File: config.mk
export PLATFORM = ihp-sg13g2
export DESIGN_NAME = mem_port_arbiter
export DESIGN_NICKNAME = d
export VERILOG_FILES = /design/src/rtl/mem_port_arbiter_pkg.sv /design/src/rtl/mem_port_arbiter_arb_rr2.sv /design/src/rtl/mem_port_arbiter.sv
export SDC_FILE = /design/constraint.sdc
export NUM_CORES = 1
export LEC_CHECK = 0
export BUFFER_PORTS_ARGS = -buffer_cell sg13g2_buf_2
export CORE_MARGIN = 20
export CORE_UTILIZATION = 50
export DETAILED_ROUTE_END_ITERATION = 16
export PLACE_DENSITY = 0.83
export SYNTH_ARGS = -nofsm -noshare
export SYNTH_HDL_FRONTEND = slang
export SYNTH_HIERARCHICAL = 1
export SYNTH_SLANG_ARGS = --single-unit
File: constraint.sdc
create_clock -name i_clk -period 2 [get_ports i_clk]
set_clock_uncertainty 0.1 [all_clocks]
set_input_delay 0.4 -clock i_clk [delete_from_list [all_inputs] [get_ports i_clk]]
set_output_delay 0.4 -clock i_clk [all_outputs]
set_load 0.005 [all_outputs]
File: src/rtl/mem_port_arbiter_pkg.sv
// Shared types and constants for the CPU/host memory port arbiter.
package mem_port_arbiter_pkg;

    localparam int ARB_ADDR_WIDTH = 8;
    localparam int ARB_DATA_WIDTH = 16;

    // Access sequencer states: wait for a request, drive the RAM, take the result.
    typedef enum logic [1:0] {
        ARB_STATE_IDLE    = 2'd0,
        ARB_STATE_ISSUE   = 2'd1,
        ARB_STATE_CAPTURE = 2'd2
    } arb_state_e;

    // Grant encoding, also used as the index of the port inside the request vector.
    localparam logic ARB_GRANT_CPU  = 1'b0;
    localparam logic ARB_GRANT_HOST = 1'b1;

    // Two-way round-robin choice: a lone requester wins; on a tie the port that
    // did not win last time is chosen.
    function automatic logic rr_pick(input logic [1:0] req, input logic last_grant);
        logic pick;
        case (req)
            2'b01:   pick = ARB_GRANT_CPU;
            2'b10:   pick = ARB_GRANT_HOST;
            2'b11:   pick = ~last_grant;
            default: pick = ARB_GRANT_CPU;
        endcase
        return pick;
    endfunction

endpackage

File: src/rtl/mem_port_arbiter_arb_rr2.sv
// Combinational 2-way round-robin picker. Bit 0 of the request vector is the
// CPU port, bit 1 the host port.
module arb_rr2
    import mem_port_arbiter_pkg::*;
(
    input  logic [1:0] i_req,
    input  logic       i_last_grant,
    output logic       o_grant,
    output logic       o_valid
);

    // Pick a winner whenever any port is requesting.
    always_comb begin
        o_valid = |i_req;
        o_grant = rr_pick(i_req, i_last_grant);
    end

endmodule

File: src/rtl/mem_port_arbiter.sv
// Shares one single-port synchronous RAM between the CPU and a host debug port.
// Each access takes IDLE -> ISSUE (mem_en) -> CAPTURE (ack, read data bypass).
module mem_port_arbiter
    import mem_port_arbiter_pkg::*;
#(
    parameter int ADDR_WIDTH = ARB_ADDR_WIDTH,
    parameter int DATA_WIDTH = ARB_DATA_WIDTH
) (
    input  logic                  i_clk,
    input  logic                  i_reset,
    input  logic                  i_cpu_req,
    input  logic                  i_cpu_read_not_write,
    input  logic [ADDR_WIDTH-1:0] i_cpu_addr,
    input  logic [DATA_WIDTH-1:0] i_cpu_wdata,
    output logic [DATA_WIDTH-1:0] o_cpu_rdata,
    output logic                  o_cpu_ack,
    input  logic                  i_host_req,
    input  logic                  i_host_read_not_write,
    input  logic [ADDR_WIDTH-1:0] i_host_addr,
    input  logic [DATA_WIDTH-1:0] i_host_wdata,
    output logic [DATA_WIDTH-1:0] o_host_rdata,
    output logic                  o_host_ack,
    output logic                  o_mem_en,
    output logic                  o_mem_read_not_write,
    output logic [ADDR_WIDTH-1:0] o_mem_addr,
    output logic [DATA_WIDTH-1:0] o_mem_wdata,
    input  logic [DATA_WIDTH-1:0] i_mem_rdata
);

    arb_state_e            r_state;
    arb_state_e            w_next_state;
    logic                  w_latch;
    logic                  w_pick_grant;
    logic                  w_pick_valid;
    logic                  w_sel_rnw;
    logic [ADDR_WIDTH-1:0] w_sel_addr;
    logic [DATA_WIDTH-1:0] w_sel_wdata;
    logic                  w_cap_read;

    logic                  r_last_grant;
    logic                  r_grant;
    logic                  r_rnw;
    logic [ADDR_WIDTH-1:0] r_addr;
    logic [DATA_WIDTH-1:0] r_wdata;
    logic                  r_mem_en;
    logic                  r_cpu_ack;
    logic                  r_host_ack;
    logic [DATA_WIDTH-1:0] r_cpu_rdata;
    logic [DATA_WIDTH-1:0] r_host_rdata;

    arb_rr2 u_arb_rr2 (
        .i_req        ({i_host_req, i_cpu_req}),
        .i_last_grant (r_last_grant),
        .o_grant      (w_pick_grant),
        .o_valid      (w_pick_valid)
    );

    // Next-state logic; the access fields are captured only when leaving IDLE.
    always_comb begin
        w_next_state = r_state;
        w_latch      = 1'b0;
        case (r_state)
            ARB_STATE_IDLE: begin
                if (w_pick_valid) begin
                    w_next_state = ARB_STATE_ISSUE;
                    w_latch      = 1'b1;
                end else begin
                    w_next_state = ARB_STATE_IDLE;
                end
            end
            ARB_STATE_ISSUE:   w_next_state = ARB_STATE_CAPTURE;
            ARB_STATE_CAPTURE: w_next_state = ARB_STATE_IDLE;
            default:           w_next_state = ARB_STATE_IDLE;
        endcase
    end

    // State register.
    always_ff @(posedge i_clk) begin
        if (i_reset) begin
            r_state <= ARB_STATE_IDLE;
        end else begin
            r_state <= w_next_state;
        end
    end

    // Select the fields of the port that is about to be granted.
    always_comb begin
        if (w_pick_grant == ARB_GRANT_HOST) begin
            w_sel_rnw   = i_host_read_not_write;
            w_sel_addr  = i_host_addr;
            w_sel_wdata = i_host_wdata;
        end else begin
            w_sel_rnw   = i_cpu_read_not_write;
            w_sel_addr  = i_cpu_addr;
            w_sel_wdata = i_cpu_wdata;
        end
    end

    // Latch grant and access fields so requester changes mid-access are ignored.
    always_ff @(posedge i_clk) begin
        if (i_reset) begin
            r_last_grant <= ARB_GRANT_HOST;
            r_grant      <= ARB_GRANT_CPU;
            r_rnw        <= 1'b0;
            r_addr       <= '0;
            r_wdata      <= '0;
        end else if (w_latch) begin
            r_last_grant <= w_pick_grant;
            r_grant      <= w_pick_grant;
            r_rnw        <= w_sel_rnw;
            r_addr       <= w_sel_addr;
            r_wdata      <= w_sel_wdata;
        end
    end

    // Registered strobes: mem_en for ISSUE, ack to the granted port for CAPTURE.
    always_ff @(posedge i_clk) begin
        if (i_reset) begin
            r_mem_en   <= 1'b0;
            r_cpu_ack  <= 1'b0;
            r_host_ack <= 1'b0;
        end else begin
            r_mem_en   <= (w_next_state == ARB_STATE_ISSUE);
            r_cpu_ack  <= (w_next_state == ARB_STATE_CAPTURE) && (r_grant == ARB_GRANT_CPU);
            r_host_ack <= (w_next_state == ARB_STATE_CAPTURE) && (r_grant == ARB_GRANT_HOST);
        end
    end

    assign w_cap_read = (r_state == ARB_STATE_CAPTURE) && r_rnw;

    // Keep a copy of the RAM read data so it remains visible after the ack cycle.
    always_ff @(posedge i_clk) begin
        if (i_reset) begin
            r_cpu_rdata  <= '0;
            r_host_rdata <= '0;
        end else if (w_cap_read) begin
            if (r_grant == ARB_GRANT_HOST) begin
                r_host_rdata <= i_mem_rdata;
            end else begin
                r_cpu_rdata  <= i_mem_rdata;
            end
        end
    end

    // During the ack cycle the RAM output is passed straight through so data and ack align.
    always_comb begin
        if (w_cap_read && (r_grant == ARB_GRANT_CPU)) begin
            o_cpu_rdata = i_mem_rdata;
        end else begin
            o_cpu_rdata = r_cpu_rdata;
        end
        if (w_cap_read && (r_grant == ARB_GRANT_HOST)) begin
            o_host_rdata = i_mem_rdata;
        end else begin
            o_host_rdata = r_host_rdata;
        end
    end

    assign o_cpu_ack            = r_cpu_ack;
    assign o_host_ack           = r_host_ack;
    assign o_mem_en             = r_mem_en;
    assign o_mem_read_not_write = r_rnw;
    assign o_mem_addr           = r_addr;
    assign o_mem_wdata          = r_wdata;

endmodule

File: ihp-sg13g2_excerpts/config.mk
# Excerpt of ihp-sg13g2/config.mk
# The design's config.mk overrides what is set with ?=.
export DONT_USE_CELLS += \
sg13g2_lgcp_1 \
sg13g2_sighold \
sg13g2_slgcp_1 \
sg13g2_dfrbp_2
export MIN_ROUTING_LAYER    ?= Metal2
export MAX_ROUTING_LAYER    ?= Metal5
File: ihp-sg13g2_excerpts/tech.lef
# Excerpt of ihp-sg13g2/lef/sg13g2_tech.lef
LAYER Metal1
  TYPE ROUTING ;
  DIRECTION HORIZONTAL ;
  PITCH 0.42 ;
  WIDTH 0.16 ;
END Metal1
LAYER Metal2
  TYPE ROUTING ;
  DIRECTION VERTICAL ;
  PITCH 0.48 ;
  WIDTH 0.20 ;
END Metal2
LAYER Metal3
  TYPE ROUTING ;
  DIRECTION HORIZONTAL ;
  PITCH 0.42 ;
  WIDTH 0.20 ;
END Metal3
LAYER Metal4
  TYPE ROUTING ;
  DIRECTION VERTICAL ;
  PITCH 0.48 ;
  WIDTH 0.20 ;
END Metal4
LAYER Metal5
  TYPE ROUTING ;
  DIRECTION HORIZONTAL ;
  PITCH 0.42 ;
  WIDTH 0.20 ;
END Metal5
# Excerpt of ihp-sg13g2/lef/sg13g2_stdcell.lef
SITE CoreSite
  CLASS CORE ;
  SIZE 0.48 BY 3.78 ;
END CoreSite
File: ihp-sg13g2_excerpts/setRC.tcl
# Excerpt of ihp-sg13g2/setRC.tcl
# kohm/um and pF/um, for estimates until the routed wires are extracted.
set_layer_rc -layer Metal2 -resistance 2.53519E-03 -capacitance 1.69121E-04
set_layer_rc -layer Metal3 -resistance 1.54329E-03 -capacitance 1.82832E-04
set_layer_rc -layer Metal4 -resistance 6.31424E-04 -capacitance 1.66454E-04
set_layer_rc -layer Metal5 -resistance 6.84051E-04 -capacitance 8.57431E-05
set_wire_rc -signal -resistance 2.07259E-03 -capacitance 1.73072E-04
set_wire_rc -clock -resistance 2.48603E-03 -capacitance 1.44812E-04
File: ihp-sg13g2_excerpts/cells.lib
/* Excerpt of the cell library that the flow read, with its values unchanged. Cells: for some kinds
   of gate, the type with the most total area after synthesis (run 1). It also covers part of the
   worst setup path after layout (run 1). Some of that path's arcs have their delay table, in full.
   The other tables are samples, cut to their first index points. Other cells, attributes and tables
   are omitted. */
/* ihp-sg13g2/lib/sg13g2_stdcell_typ_1p20V_25C.lib */
library (sg13g2_stdcell_typ_1p20V_25C) {
  delay_model : table_lookup;
  capacitive_load_unit (1,pf);
  leakage_power_unit : "1pW";
  time_unit : "1ns";
  voltage_unit : "1V";
  nom_temperature : 25;
  nom_voltage : 1.2;
  operating_conditions (sg13g2_stdcell_typ_1p20V_25C) {
    process : 1;
    temperature : 25;
    voltage : 1.2;
  }
  power_lut_template (POWER_7x7ds1) {
    variable_1 : input_transition_time;
    variable_2 : total_output_net_capacitance;
  }
  lu_table_template (TIMING_DELAY_7x7ds1) {
    variable_1 : input_net_transition;
    variable_2 : total_output_net_capacitance;
  }
  power_lut_template (passive_POWER_7x1ds1) {
    variable_1 : input_transition_time;
  }
  cell (sg13g2_buf_4) {
    area : 14.5152;
    pin (X) {
      direction : "output";
      function : "A";
      max_capacitance : 1.2;
      timing () {
        related_pin : "A";
        timing_sense : positive_unate;
        timing_type : combinational;
        cell_rise (TIMING_DELAY_7x7ds1) {
          index_1 ("0.0186, 0.0966, 0.174, 0.3294, 0.6408, 1.263, 2.5074");
          index_2 ("0.001, 0.0936, 0.156, 0.2592, 0.432, 0.72, 1.2");
          values ( \
            "0.0708627, 0.146472, 0.190494, 0.262318, 0.382614, 0.582578, 0.915767", \
            "0.112562, 0.189354, 0.233147, 0.305124, 0.425221, 0.625319, 0.958699", \
            "0.142069, 0.221334, 0.264958, 0.336668, 0.456993, 0.657009, 0.989728", \
            "0.186016, 0.270647, 0.313167, 0.384914, 0.504516, 0.704125, 1.03711", \
            "0.250398, 0.343617, 0.387176, 0.458528, 0.576566, 0.774763, 1.10751", \
            "0.343592, 0.452729, 0.497676, 0.567669, 0.685707, 0.882699, 1.21466", \
            "0.476174, 0.609273, 0.659483, 0.731131, 0.84833, 1.04444, 1.3752" \
          );
        }
      }
    }
    pin (A) {
      direction : "input";
      capacitance : 0.00370215;
    }
  }
  cell (sg13g2_dfrbpq_1) {
    area : 48.9888;
    cell_leakage_power : 510.516;
    pin (Q) {
      direction : "output";
      function : "IQ";
      max_capacitance : 0.3;
      timing () {
        related_pin : "CLK";
        timing_sense : non_unate;
        timing_type : rising_edge;
        cell_rise (TIMING_DELAY_7x7ds1) {
          index_1 ("0.0186, 0.0966, 0.174, 0.3294, 0.6408, 1.263, 2.5074");
          index_2 ("0.001, 0.0234, 0.039, 0.0648, 0.108, 0.18, 0.3");
          values ( \
            "0.156312, 0.221556, 0.264872, 0.336742, 0.456284, 0.655461, 0.98727", \
            "0.193883, 0.259702, 0.303134, 0.374646, 0.494267, 0.693571, 1.02603", \
            "0.219552, 0.28525, 0.328671, 0.400172, 0.519756, 0.718981, 1.05283", \
            "0.258003, 0.323679, 0.367198, 0.438686, 0.558207, 0.75734, 1.0894", \
            "0.313349, 0.378983, 0.422406, 0.494019, 0.613563, 0.812697, 1.14462", \
            "0.389671, 0.455303, 0.498808, 0.570266, 0.689911, 0.889149, 1.22102", \
            "0.492522, 0.55849, 0.601935, 0.673454, 0.793027, 0.992345, 1.32417" \
          );
        }
      }
    }
    pin (CLK) {
      direction : "input";
      capacitance : 0.00276968;
      internal_power () {
        rise_power (passive_POWER_7x1ds1) {
          index_1 ("0.0186, 0.0966, 0.174");
          values ( \
            "0.0110468, 0.0106605, 0.0106869" \
          );
        }
      }
    }
    pin (D) {
      direction : "input";
      capacitance : 0.00141962;
    }
    pin (RESET_B) {
      direction : "input";
      capacitance : 0.00508666;
    }
    ff (IQ,IQN) {
      clear : "RESET_B'";
      clocked_on : "CLK";
      next_state : "D";
    }
  }
  cell (sg13g2_mux2_1) {
    area : 18.144;
    cell_leakage_power : 246.339;
    pin (X) {
      direction : "output";
      function : "(!S*A0)+(S*A1)";
      max_capacitance : 0.3;
      internal_power () {
        related_pin : "S";
        rise_power (POWER_7x7ds1) {
          index_1 ("0.0186, 0.0966, 0.174");
          index_2 ("0.001, 0.0234, 0.039");
          values ( \
            "0.00907677, 0.00945737, 0.00948487", \
            "0.00898543, 0.00934673, 0.00940513", \
            "0.00895423, 0.00924473, 0.00930633" \
          );
        }
      }
    }
    pin (A0) {
      direction : "input";
      capacitance : 0.00278055;
    }
    pin (A1) {
      direction : "input";
      capacitance : 0.00288461;
    }
    pin (S) {
      direction : "input";
      capacitance : 0.00505031;
    }
  }
  cell (sg13g2_nand4_1) {
    area : 10.8864;
    pin (Y) {
      direction : "output";
      function : "!(A*B*C*D)";
      max_capacitance : 0.3;
      timing () {
        related_pin : "D";
        timing_sense : negative_unate;
        timing_type : combinational;
        cell_rise (TIMING_DELAY_7x7ds1) {
          index_1 ("0.0186, 0.0966, 0.174, 0.3294, 0.6408, 1.263, 2.5074");
          index_2 ("0.001, 0.0234, 0.039, 0.0648, 0.108, 0.18, 0.3");
          values ( \
            "0.0341768, 0.100116, 0.144279, 0.215922, 0.335954, 0.535494, 0.867365", \
            "0.0675785, 0.143957, 0.188561, 0.260605, 0.380482, 0.580152, 0.911983", \
            "0.0875561, 0.180406, 0.228904, 0.302921, 0.423152, 0.622513, 0.954425", \
            "0.114669, 0.238489, 0.297781, 0.382214, 0.509177, 0.710683, 1.04267", \
            "0.150398, 0.323961, 0.403129, 0.511877, 0.66282, 0.881918, 1.22168", \
            "0.191884, 0.435827, 0.548341, 0.695211, 0.89544, 1.16492, 1.54821", \
            "0.234669, 0.573732, 0.735272, 0.947858, 1.22359, 1.58963, 2.07837" \
          );
        }
      }
    }
    pin (A) {
      direction : "input";
      capacitance : 0.00287103;
    }
    pin (B) {
      direction : "input";
      capacitance : 0.00301034;
    }
    pin (C) {
      direction : "input";
      capacitance : 0.00302907;
    }
    pin (D) {
      direction : "input";
      capacitance : 0.00299934;
    }
  }
  cell (sg13g2_nor2b_1) {
    area : 9.072;
    cell_leakage_power : 130.258;
    pin (Y) {
      direction : "output";
      function : "!(A+!B_N)";
      max_capacitance : 0.3;
    }
    pin (A) {
      direction : "input";
      capacitance : 0.00292348;
    }
    pin (B_N) {
      direction : "input";
      capacitance : 0.00226593;
    }
  }
  cell (sg13g2_o21ai_1) {
    area : 9.072;
    cell_leakage_power : 126.64;
    pin (Y) {
      direction : "output";
      function : "!((A1+A2)*B1)";
      max_capacitance : 0.3;
    }
    pin (A1) {
      direction : "input";
      capacitance : 0.00337155;
    }
    pin (A2) {
      direction : "input";
      capacitance : 0.0033406;
    }
    pin (B1) {
      direction : "input";
      capacitance : 0.00320963;
    }
  }
}
* Word level (Yosys, flattened, before mapping)
Cells that the tools add are included.
** Word-level totals
- Bits in registers :: 64
- Input port bits :: 70
- Output and inout bits :: 60
- Word-level logic and storage cells :: 38
** Cells by class
- Equality and inequality tests :: 6
- Mux-type cells :: 10
- Bitwise operators :: 2
- Reduce and logical (&&, ||, !) cells :: 9
** Operators with widths (number)
- $mux 16 :: 3
- $eq 2x2->1 const B :: 4
- $mux 8 :: 1
- $logic_and 1x1->1 :: 5
- $eq 2x1->1 const B :: 2
- $mux 1 :: 4
- $pmux 2 s2 :: 1
- $reduce_and 2->1 :: 2
- $logic_not 2->1 :: 1
- $not 1->1 :: 2
- $pmux 1 s2 :: 1
- $reduce_or 2->1 :: 1

* Longest topological paths before layout
Gate-level depths: netlist (run 1).
- Depth in word-level cells :: 5
- Depth in mapped cells :: 7
- Gate-level depth less buffers :: 5

* Cells and area by module
The synthesis (run 1) kept the hierarchy.
** Modules (own cells, without submodules)
- mem_port_arbiter :: instances 1, cells each 318, area each 6154.4 um^2, seq. area each 3086.3 um^2
- arb_rr2 :: instances 1, cells each 3, area each 23.6 um^2, seq. area each 0.0 um^2

* Worst setup path after synthesis (run 1)
Ideal clock, no wire load.
- Path kind :: register to output
- Start point :: register r_state[1]
- End point :: output port o_cpu_rdata[0]
- Arrival :: 0.929 ns
- Data required time :: 1.500 ns
- Slack :: 0.571 ns
- Stages on the path, launching flop included :: 5
- Path buffers :: 1
- Cell sequence :: dfrbpq_1 -> inv_4 -> nor4_2 -> buf_8 -> mux2_1
** On the way
- Longest elaborated chain between the ends :: 4
** RTL lines
- start: declaration :: RTL line mem_port_arbiter.sv:30 : arb_state_e r_state;
- start signal: assignment :: RTL line mem_port_arbiter.sv:82 : r_state <= w_next_state;
- $eq 2x2->1 :: RTL line mem_port_arbiter.sv:129 : assign w_cap_read = (r_state == ARB_STATE_CAPTURE) && r_rnw;
- $logic_and 1x1->1 :: RTL line mem_port_arbiter.sv:129
- $logic_and 1x1->1 :: RTL line mem_port_arbiter.sv:147 : if (w_cap_read && (r_grant == ARB_GRANT_CPU)) begin
- $mux 16 :: RTL line mem_port_arbiter.sv:147
- end: declaration :: RTL line mem_port_arbiter.sv:15 : output logic [DATA_WIDTH-1:0] o_cpu_rdata,
No other way between the ends.

* Worst setup path after layout (run 1)
- Start point :: register r_state[0]
- End point :: output port o_host_rdata[2]
** On the way
- Longest elaborated chain between the ends :: 4
** RTL lines
- $eq 2x2->1 :: RTL line mem_port_arbiter.sv:129
- $logic_and 1x1->1 :: RTL line mem_port_arbiter.sv:129
- $logic_and 1x1->1 :: RTL line mem_port_arbiter.sv:152 : if (w_cap_read && (r_grant == ARB_GRANT_HOST)) begin
- $mux 16 :: RTL line mem_port_arbiter.sv:152
- end: declaration :: RTL line mem_port_arbiter.sv:21 : output logic [DATA_WIDTH-1:0] o_host_rdata,
No other way between the ends.

* The excerpt's cells in the synthesized netlist (run 1)
** Cells by type
- dfrbpq_1 :: number 63, area of all instances 3086.3 um^2
- mux2_1 :: number 87, area of all instances 1578.5 um^2
- nor2b_1 :: number 50, area of all instances 453.6 um^2
- o21ai_1 :: number 28, area of all instances 254.0 um^2
- nand4_1 :: number 1, area of all instances 10.9 um^2
- types not in the excerpt (14) :: number 92, area of all instances 794.7 um^2
- all cells :: number 321, area of all instances 6178.0 um^2

* Cell delays on the worst setup path of the routed design (run 1)
Extracted parasitics: loads include the wires, and delays are computed at the effective capacitance, not at the whole load.
** Start of the path
- Path kind :: register to output
- Launch clock arrival :: 0.3210 ns
** Arcs
- dfrbpq_1 :: pins CLK->Q, edges rise->rise, input wire delay 0.0000 ns, input transition 0.0310 ns, load 0.0305 pF, arc delay 0.2472 ns
- inv_1 :: pins A->Y, edges rise->fall, input wire delay 0.0001 ns, input transition 0.1292 ns, load 0.0091 pF, arc delay 0.0760 ns
- nand4_1 :: pins D->Y, edges fall->rise, input wire delay 0.0002 ns, input transition 0.0535 ns, load 0.0048 pF, arc delay 0.0610 ns
- buf_4 :: pins A->X, edges rise->rise, input wire delay 0.0000 ns, input transition 0.0548 ns, load 0.0221 pF, arc delay 0.1074 ns
- buf_1 :: pins A->X, edges rise->rise, input wire delay 0.0003 ns, input transition 0.0391 ns, load 0.0570 pF, arc delay 0.2172 ns
- mux2_1 :: pins S->X, edges rise->fall, input wire delay 0.0012 ns, input transition 0.2364 ns, load 0.0038 pF, arc delay 0.2136 ns
- buf_2 :: pins A->X, edges fall->fall, input wire delay 0.0000 ns, input transition 0.0369 ns, load 0.0093 pF, arc delay 0.0808 ns
** End of the path
- Arrival :: 1.3261 ns
- Data required time :: 1.5000 ns
- Slack :: 0.1739 ns

==> flow_metrics.py, run 1 <==
metrics = {
    "clocking": {
        "clock_path_buffers": 2,
        "root_buffer": "buf_4",
        "cts_tree": "built",
        "numCtsBuffers": 17,
        "hold_buffers": 0,
        "cts_max_level": 4,
        "clk_pin_slew_worst_paths_ns": 0.03,
        "clkLatencyLatePin_ns": 0.32,
        "clock_sinks": 63,
        "postCtsResizedCells": 0,
    },
    "floorplanning": {
        "initial_core_util": 0.526,
        "fp.dieW_microns": 151,
        "rows": 28,
        "ioPinCount": 130,
        "nWellTaps": 0,
        "core_sq_um": 11700,
        "die_y_microns": 151,
        "die_area_sq_um": 22800,
    },
    "route": {
        "vias": 2731,
        "drt-initial-drc-count": 136,
        "wirelength_microns": 12600,
        "routedWlPerCell_microns": 23.2,
        "via_per_inst": 5.00,
        "ant_nets": 0,
        "drc": 0,
        "dr.pass1.iters": 4,
    },
    "layout": {
        "final_core_util": 0.710,
        "stdcell_area_sq_um": 8330,
        "n_antenna_cell": 0,
        "seq_area_sq_um": 3090,
        "n_fill_cell": 560,
        "drive_gt1_frac": 0.295,
        "final_nets": 617,
        "area_growth_pct": 34.8,
        "multiInputGateArea_sq_um": 2680,
    },
    "grt": {
        "antenna_found_initial": 0,
        "grt_max_degree": 17,
        "grt_pass1_vias": 3031,
        "grt_usage": 0.0762,
        "grt_pass1_wl_microns": 19100,
        "overflow": 0,
    },
    "setup_path": {
        "crit_buf_inv": 4,
        "critPathKind": "reg2out",
        "crit_required_ns": 1.50,
        "path_delay_family": "buffers and inverters",
        "max_stage_delay_ns": 0.25,
        "worst-path-max-fanout": 8,
        "r2r_cells": 4,
        "start_kind": "flop",
        "critPathSlowestCell": "dfrbpq_1",
        "worst_ep_arrival_time_ns": 1.33,
        "cp-end-kind": "output port",
        "worst-path-stages": 6,
        "path_cells": "inv_1, nand4_1, buf_4, buf_1, mux2_1, buf_2",
    },
    "place": {
        "dpl.hpwl_microns": 10500,
        "io_buffers": 129,
        "place_congestion": 0.630,
        "preCtsSetupSlack_ns": 0.279,
        "place_area_sq_um": 7870,
    },
    "yosys": {
        "synth.avg_cell_area_sq_um": 19.2,
        "ys.warnings.count": 4,
        "yosysSeqAreaShare": 0.500,
        "synth_top_flop_cell": "dfrbpq_1",
        "netlist_top_cells_area": "dfrbpq_1, mux2_1, nor2b_1, o21ai_1, nand3_1",
        "synth_cells": 321,
        "synth_top_area_frac": 0.500,
        "ys_ff_latch": 63,
        "yosysTopAreaCell": "dfrbpq_1",
        "synth_area_sq_um": 6180,
        "synth_cell_types": 19,
    },
    "power_and_ir_drop": {
        "total_power_w": 0.00302,
        "combPwrFrac": 0.091,
        "p_leak_nw": 267,
        "seq_power_share": 0.597,
        "p_int_w": 0.00252,
        "ir_drop_mv": 3.48,
        "powerDensity_nw_per_um2": 362,
        "switching_power_w": 0.000496,
        "switching_share": 0.164,
        "clockPowerShare": 0.312,
    },
    "outcome": {
        "status": "complete, but fails checks",
        "failed_checks": "fanout limit",
    },
    "timing": {
        "finalSetupViolCount": 0,
        "drv_slew": 0,
        "tightest_slew_ns": 0.426,
        "tns_ns": 0,
        "fmax_mhz": 548,
        "period_share": 0.913,
        "rsz0062_at_grt": "false",
        "relSlewSlack": 0.830,
        "drv_fanout": 1,
        "hold_viol_final": 0,
        "worst_slack_ns": 0.174,
        "final.min_clock_period_ns": 1.83,
    },
    "hold_path": {
        "holdCritPathClass": "in2reg",
        "hold_depth": 2,
    },
    "job": {
        "maxCapViolCount": 0,
    },
}
[registers in the layout (all words and copies together), names as in the netlist]
name and cells:
r_host_rdata 16, o_host_ack 1, r_cpu_rdata 16, o_mem_read_not_write 1, o_cpu_ack 1, r_grant 1, r_last_grant 1, o_mem_wdata 16
r_state 2, o_mem_addr 8
[cells in the mapped netlist, types with 2 or more instances]
cell,count
buf_8,3
buf_2,8
nand3_1,27
a21oi_1,2
buf_1,13
inv_4,2
mux2_2,2
o21ai_1,28
nor2b_1,50
mux2_1,87
dfrbpq_1,63
and2_1,3
inv_1,27
[timing repair]
action,CTS,global route
pin swaps,1,1
endpoints found under the setup margin,15,14
setup buffers,3,2
[kinds of logic (layout without fill, tap and decap cells)]
| logic type | after synthesis | after routing | share of synthesized area |
|---|---|---|---|
| flops | 63 | 63 | 0.500 |
| buf+inv | 53 | 216 | 0.0658 |
| mux | 89 | 89 | 0.262 |
| simple gates | 85 | 85 | 0.127 |
| compound gates | 30 | 30 | 0.0441 |
| other cells | 1 | 63 | 0.00117 |
[placed cells by master, fill, tap and decap left out]
master / instances
or2_1: 1
inv_4: 2
buf_4: 2
mux2_2: 2
inv_1: 28
nor2_2: 1
dfrbpq_1: 63
o21ai_1: 28
nand4_1: 1
and2_1: 3
nor4_2: 1
buf_2: 133
buf_8: 20
nand3_1: 27
nor2b_1: 50
buf_1: 31
mux2_1: 87
nand2b_1: 1
tiehi: 63
a21oi_1: 2
[worst reg2reg max path: stages (launching register included)]
cell	delay [ns]
dfrbpq_1	0.23
nand2b_1	0.16
o21ai_1	0.38
buf_1	0.25
o21ai_1	0.09
[layout make-up]
| type | instances | share of cell area |
|---|---|---|
| Sequential cell | 63 | 0.371 |
| Multi-Input combinational cell | 204 | 0.322 |
| Clock inverter | 1 | 0.000654 |
| Inverter | 29 | 0.0203 |
| Clock buffer | 17 | 0.0471 |
| Tie cell | 63 | 0.0549 |
| Timing Repair Buffer | 169 | 0.185 |
[power groups by stage]
stage          Combinational [W]  Sequential [W]  Clock [W]
5_1_grt                 0.000305         0.00180    0.00101
3_3_place_gp            0.000268         0.00181          0
2_1_floorplan           0.000148         0.00181          0
4_1_cts                 0.000275         0.00180   0.000964
3_5_place_dp            0.000274         0.00182          0
6_report                0.000275         0.00180   0.000943
[worst paths after layout]
kind | from | to | slack (ns)
worst max-delay path | r_state[0] | o_host_rdata[2] | 0.17
worst min-delay path | i_reset | r_grant | 0.13
worst max register to register | r_state[0] | o_mem_wdata[2] | 0.67
worst min register to register | o_mem_wdata[12] | o_mem_wdata[12] | 0.19
[routing by layer]
metal	GRT usage	vias to the layer above	routed length, microns
Metal4	0	0	100
Metal3	0.136	30	6330
Metal2	0.172	1182	6210
Metal1	-	1519	-
Metal5	0	-	0
[metrics by stage]
step | std cells | hold WS, ns
2_1_floorplan | 383 | 0.174
3_3_place_gp | 523 | 0.189
3_5_place_dp | 523 | 0.188
4_1_cts | 544 | 0.130
5_1_grt | 546 | 0.136
6_report | 546 | 0.133
Note: power is estimated with default switching activity, not from simulation.
==> run 2: changes to the inputs <==
CAP_MARGIN = 10   (was default)
CORE_ASPECT_RATIO = 0.5   (was default)
==> run 2 against run 1 <==
The flow still finishes with violations (fanout limit). Critical path depth shrank 2. Cell area grew 4.1%. Combinational power is essentially flat. Utilization grew 2.1 points. Register-to-register slack is essentially flat. Power grew 23%. Setup slack lost 0.014 ns. Clock-buffer cell count is the same. Flip-flop and latch count is the same. First-iteration DRC count shrank 45%. Hold slack gained 0.035 ns. Sequential power is essentially flat.
==> flow_metrics.py, run 2 (synthesized netlist as in run 1, its figures left out) <==
metrics = {
    "floorplanning": {
        "nWellTaps": 0,
        "ioPinCount": 130,
        "rows": 20,
        "fp.dieW_microns": 197,
        "initial_core_util": 0.521,
        "core_sq_um": 11900,
        "die_y_microns": 119,
        "die_area_sq_um": 23400,
    },
    "grt": {
        "antenna_found_initial": 0,
        "grt_pass1_vias": 2998,
        "grt_usage": 0.0734,
        "grt_pass1_wl_microns": 19600,
        "overflow": 0,
        "grt_max_degree": 17,
    },
    "clocking": {
        "clock_sinks": 63,
        "cts_max_level": 4,
        "hold_buffers": 0,
        "clkLatencyLatePin_ns": 0.29,
        "postCtsSetupRepairBufs": 0,
        "clock_path_buffers": 2,
        "postCtsResizedCells": 0,
        "clk_pin_slew_worst_paths_ns": 0.03,
        "cts_tree": "built",
        "numCtsBuffers": 17,
        "root_buffer": "buf_8",
    },
    "layout": {
        "area_growth_pct": 40.4,
        "final_core_util": 0.731,
        "n_fill_cell": 522,
        "layout_commonest_cell": "buf_2",
        "n_antenna_cell": 0,
        "instances_no_fill": 548,
        "final_nets": 619,
        "drive_gt1_frac": 0.294,
        "final_cell_mix": "buf_2, mux2_1, dfrbpq_1, tiehi, nor2b_1",
    },
    "place": {
        "place_congestion": 0.544,
        "dpl.hpwl_microns": 10100,
        "io_buffers": 129,
        "preCtsSetupSlack_ns": 0.332,
        "numPlacedInstances": 528,
    },
    "setup_path": {
        "critPathSlowestCell": "nand4_1",
        "critPathKind": "reg2out",
        "worst_ep_arrival_time_ns": 1.34,
        "crit_required_ns": 1.50,
        "cp-end-kind": "output port",
        "path_cells": "nand4_1, buf_2, mux2_1, buf_2",
        "start_kind": "flop",
        "max_stage_delay_ns": 0.33,
        "critPathMostFrequentCell": "buf_2",
        "worst-path-max-fanout": 8,
    },
    "route": {
        "wirelength_microns": 12500,
        "dr.pass1.iters": 4,
        "via_per_inst": 4.83,
        "drt-initial-drc-count": 75,
        "vias": 2648,
        "ant_nets": 0,
        "drc": 0,
        "routedWlPerCell_microns": 22.8,
    },
    "power_and_ir_drop": {
        "powerDensity_nw_per_um2": 427,
        "ir_drop_mv": 10.1,
        "p_leak_nw": 271,
    },
    "timing": {
        "worst_slack_ns": 0.160,
        "drv_fanout": 1,
        "final.min_clock_period_ns": 1.84,
        "drv_slew": 0,
        "relSlewSlack": 0.838,
        "hold_viol_final": 0,
        "finalSetupViolCount": 0,
        "fmax_mhz": 544,
        "rsz0062_at_grt": "false",
        "period_share": 0.920,
        "tns_ns": 0,
        "tightest_slew_ns": 0.405,
    },
    "outcome": {
        "failed_checks": "fanout limit",
        "status": "complete, but fails checks",
    },
    "job": {
        "maxCapViolCount": 0,
    },
    "hold_path": {
        "holdCritPathClass": "in2reg",
    },
}
[run 2: cell types whose count changed in the layout (fill, tap and decap cells not counted)]
cell,change
buf_2,+2
buf_8,-17
buf_4,-1
buf_1,+2
buf_16,+16
[run 2: worst max-delay path, delay by kind of cell (launching register included)]
kind                   cells  cell delay [ns]
DFF                        1             0.26
muxes                      1             0.16
and+or+nand+nor            1             0.33
buffers and inverters      2             0.31
[run 2: final timing paths]
kind                                startpoint         endpoint  slack [ns]  depth (start not counted)
worst max register to register      r_state[1]  r_host_rdata[9]        0.68                          4
worst min-delay path                   i_reset          r_grant        0.17                          2
worst min register to register  o_mem_wdata[4]   o_mem_wdata[4]        0.20                          2
worst max-delay path                r_state[1]  o_host_rdata[6]        0.16                          4
[run 2: power breakdown]
part	switching [W]	total [W]	internal (W)
logic	0.000133	0.000275	0.000142
clock network	0.000432	0.00163	0.00119
registers	0.0000222	0.00180	0.00178
total	0.000587	0.00370	0.00312
[run 2: stage by stage]
stage,instance area (sq um),hold slack [ns],total power (W)
4_1_cts,8640,0.159,0.00373
2_1_floorplan,6630,0.174,0.00196
3_5_place_dp,7890,0.188,0.00209
3_3_place_gp,7890,0.187,0.00208
6_report,8670,0.168,0.00370
5_1_grt,8670,0.162,0.00381
[run 2: final cells by class]
| cell class | count | area (sq um) | share of cell area |
|---|---|---|---|
| Inverter | 29 | 169 | 0.0195 |
| Timing Repair Buffer | 171 | 1530 | 0.176 |
| Tie cell | 63 | 457 | 0.0527 |
| Multi-Input combinational cell | 204 | 2680 | 0.309 |
| Clock inverter | 1 | 5.44 | 0.000628 |
| Clock buffer | 17 | 749 | 0.0864 |
| Sequential cell | 63 | 3090 | 0.356 |
[run 2: per-layer routing]
metal,track usage,up-vias,wire length [microns]
Metal4,0,0,174
Metal2,0.201,1098,7500
Metal3,0.105,26,4800
Metal5,0,-,0
Metal1,-,1524,-
==> run 3: changes to the inputs <==
clock period = 2.3 ns   (was 2 ns; I/O delays follow)
==> run 3 against run 2 <==
The run still ends with fanout limit unresolved. Largest cell class unchanged. Utilization is 0.70 points lower. Combinational power shrank 13%. Largest power group unchanged. Flip-flop and latch count did not move. Clock-buffer cell count is the same. Non-clock buffer count decreased by 6. Global-route usage about the same. Routed wire length is 0.21% lower. Setup slack improved by 0.062 ns.
==> flow_metrics.py, run 3 (synthesized netlist as in run 1, its figures left out) <==
metrics = {
    "route": {
        "routedWlPerCell_microns": 23.0,
        "wl_metal2_microns": 7460,
        "wl_metal3_microns": 4830,
        "wl_metal4_microns": 159,
        "ant_nets": 0,
        "dr.pass1.iters": 4,
        "drc": 0,
        "vias": 2683,
        "drt-initial-drc-count": 96,
        "via_per_inst": 4.95,
        "wirelength_microns": 12400,
    },
    "grt": {
        "grt_usage": 0.0735,
        "antenna_found_initial": 0,
        "overflow": 0,
        "grt_max_degree": 17,
        "grt_pass1_vias": 2989,
        "grt_pass1_wl_microns": 19500,
    },
    "timing": {
        "holdWs_ns": 0.192,
        "rsz0062_at_grt": "false",
        "finalSetupViolCount": 0,
        "tightest_slew_ns": 0.395,
        "hold_viol_final": 0,
        "drv_fanout": 1,
        "fmax_mhz": 481,
        "tns_ns": 0,
        "drv_slew": 0,
        "final.min_clock_period_ns": 2.08,
        "relSlewSlack": 0.843,
        "period_share": 0.903,
    },
    "layout": {
        "final_core_util": 0.724,
        "instances_no_fill": 542,
        "stdcell_area_sq_um": 8590,
        "seq_area_sq_um": 3090,
        "final_cell_mix": "buf_2, mux2_1, dfrbpq_1, tiehi, nor2b_1",
        "layout_commonest_cell": "buf_2",
        "drive_gt1_frac": 0.286,
        "final_nets": 613,
        "area_growth_pct": 39.0,
        "multiInputGateArea_sq_um": 2680,
        "n_fill_cell": 533,
        "n_antenna_cell": 0,
    },
    "place": {
        "dpl.hpwl_microns": 10200,
        "place_area_sq_um": 7830,
        "io_buffers": 129,
        "numPlacedInstances": 524,
        "place_congestion": 0.542,
    },
    "floorplanning": {
        "die_area_sq_um": 23400,
        "initial_core_util": 0.521,
        "rows": 20,
        "ioPinCount": 130,
        "nWellTaps": 0,
        "die_y_microns": 119,
        "fp.dieW_microns": 197,
        "core_sq_um": 11900,
    },
    "clocking": {
        "numCtsBuffers": 17,
        "postCtsResizedCells": 0,
        "postCtsSetupRepairBufs": 0,
        "clock_sinks": 63,
        "clock_path_buffers": 2,
        "cts_tree": "built",
        "hold_buffers": 0,
        "clkLatencyLatePin_ns": 0.29,
        "cts_max_level": 4,
        "root_buffer": "buf_8",
        "clk_pin_slew_worst_paths_ns": 0.03,
    },
    "setup_path": {
        "crit_required_ns": 1.74,
        "worst-path-max-fanout": 8,
        "path_cells": "inv_4, nor4_2, buf_1, mux2_1, buf_2",
        "critPathSlowestCell": "nor4_2",
        "cp-end-kind": "output port",
        "critPathKind": "reg2out",
        "worst_ep_arrival_time_ns": 1.52,
        "max_stage_delay_ns": 0.34,
        "start_kind": "flop",
    },
    "hold_path": {
        "holdCritPathClass": "reg2reg",
    },
    "outcome": {
        "failed_checks": "fanout limit",
        "status": "complete, but fails checks",
    },
    "power_and_ir_drop": {
        "p_leak_nw": 271,
        "powerDensity_nw_per_um2": 375,
        "ir_drop_mv": 3.28,
    },
    "job": {
        "maxCapViolCount": 0,
    },
}
## run 3: area by class of cell
type	instances	share of cell area
Clock buffer	17	0.0873
Clock inverter	1	0.000634
Inverter	29	0.0196
Timing Repair Buffer	165	0.168
Multi-Input combinational cell	204	0.312
Tie cell	63	0.0532
Sequential cell	63	0.359
## run 3: stage by stage
stage,setup slack [ns],power [W]
6_report,0.222,0.00322
2_1_floorplan,0.811,0.00171
5_1_grt,0.0719,0.00332
3_3_place_gp,0.544,0.00181
4_1_cts,0.183,0.00324
3_5_place_dp,0.495,0.00182
## run 3: final timing paths
check,startpoint,end,slack (ns),cells after the start
setup / recovery,r_state[1],o_cpu_rdata[6],0.22,5
hold / removal,o_mem_wdata[1],o_mem_wdata[1],0.19,2
setup reg to reg,r_state[1],r_cpu_rdata[10],0.77,5
hold reg to reg,o_mem_wdata[1],o_mem_wdata[1],0.19,2
## run 3: report_power, final
| group | internal, W | switching (W) |
|---|---|---|
| clock | 0.00104 | 0.000377 |
| combinational | 0.000123 | 0.000115 |
| sequential | 0.00155 | 0.0000190 |
| total | 0.00271 | 0.000511 |
## run 3: critical path, delay by kind of cell, from the launching register on
| kind | cells | cell delay [ns] |
|---|---|---|
| buffers and inverters | 3 | 0.42 |
| DFF | 1 | 0.26 |
| muxes | 1 | 0.21 |
| and+or+nand+nor | 1 | 0.34 |
## run 3: metal layers
layer	global-route usage	part of all wire
Metal2	0.200	0.60
Metal4	0	0.013
Metal3	0.106	0.39
Metal5	0	0
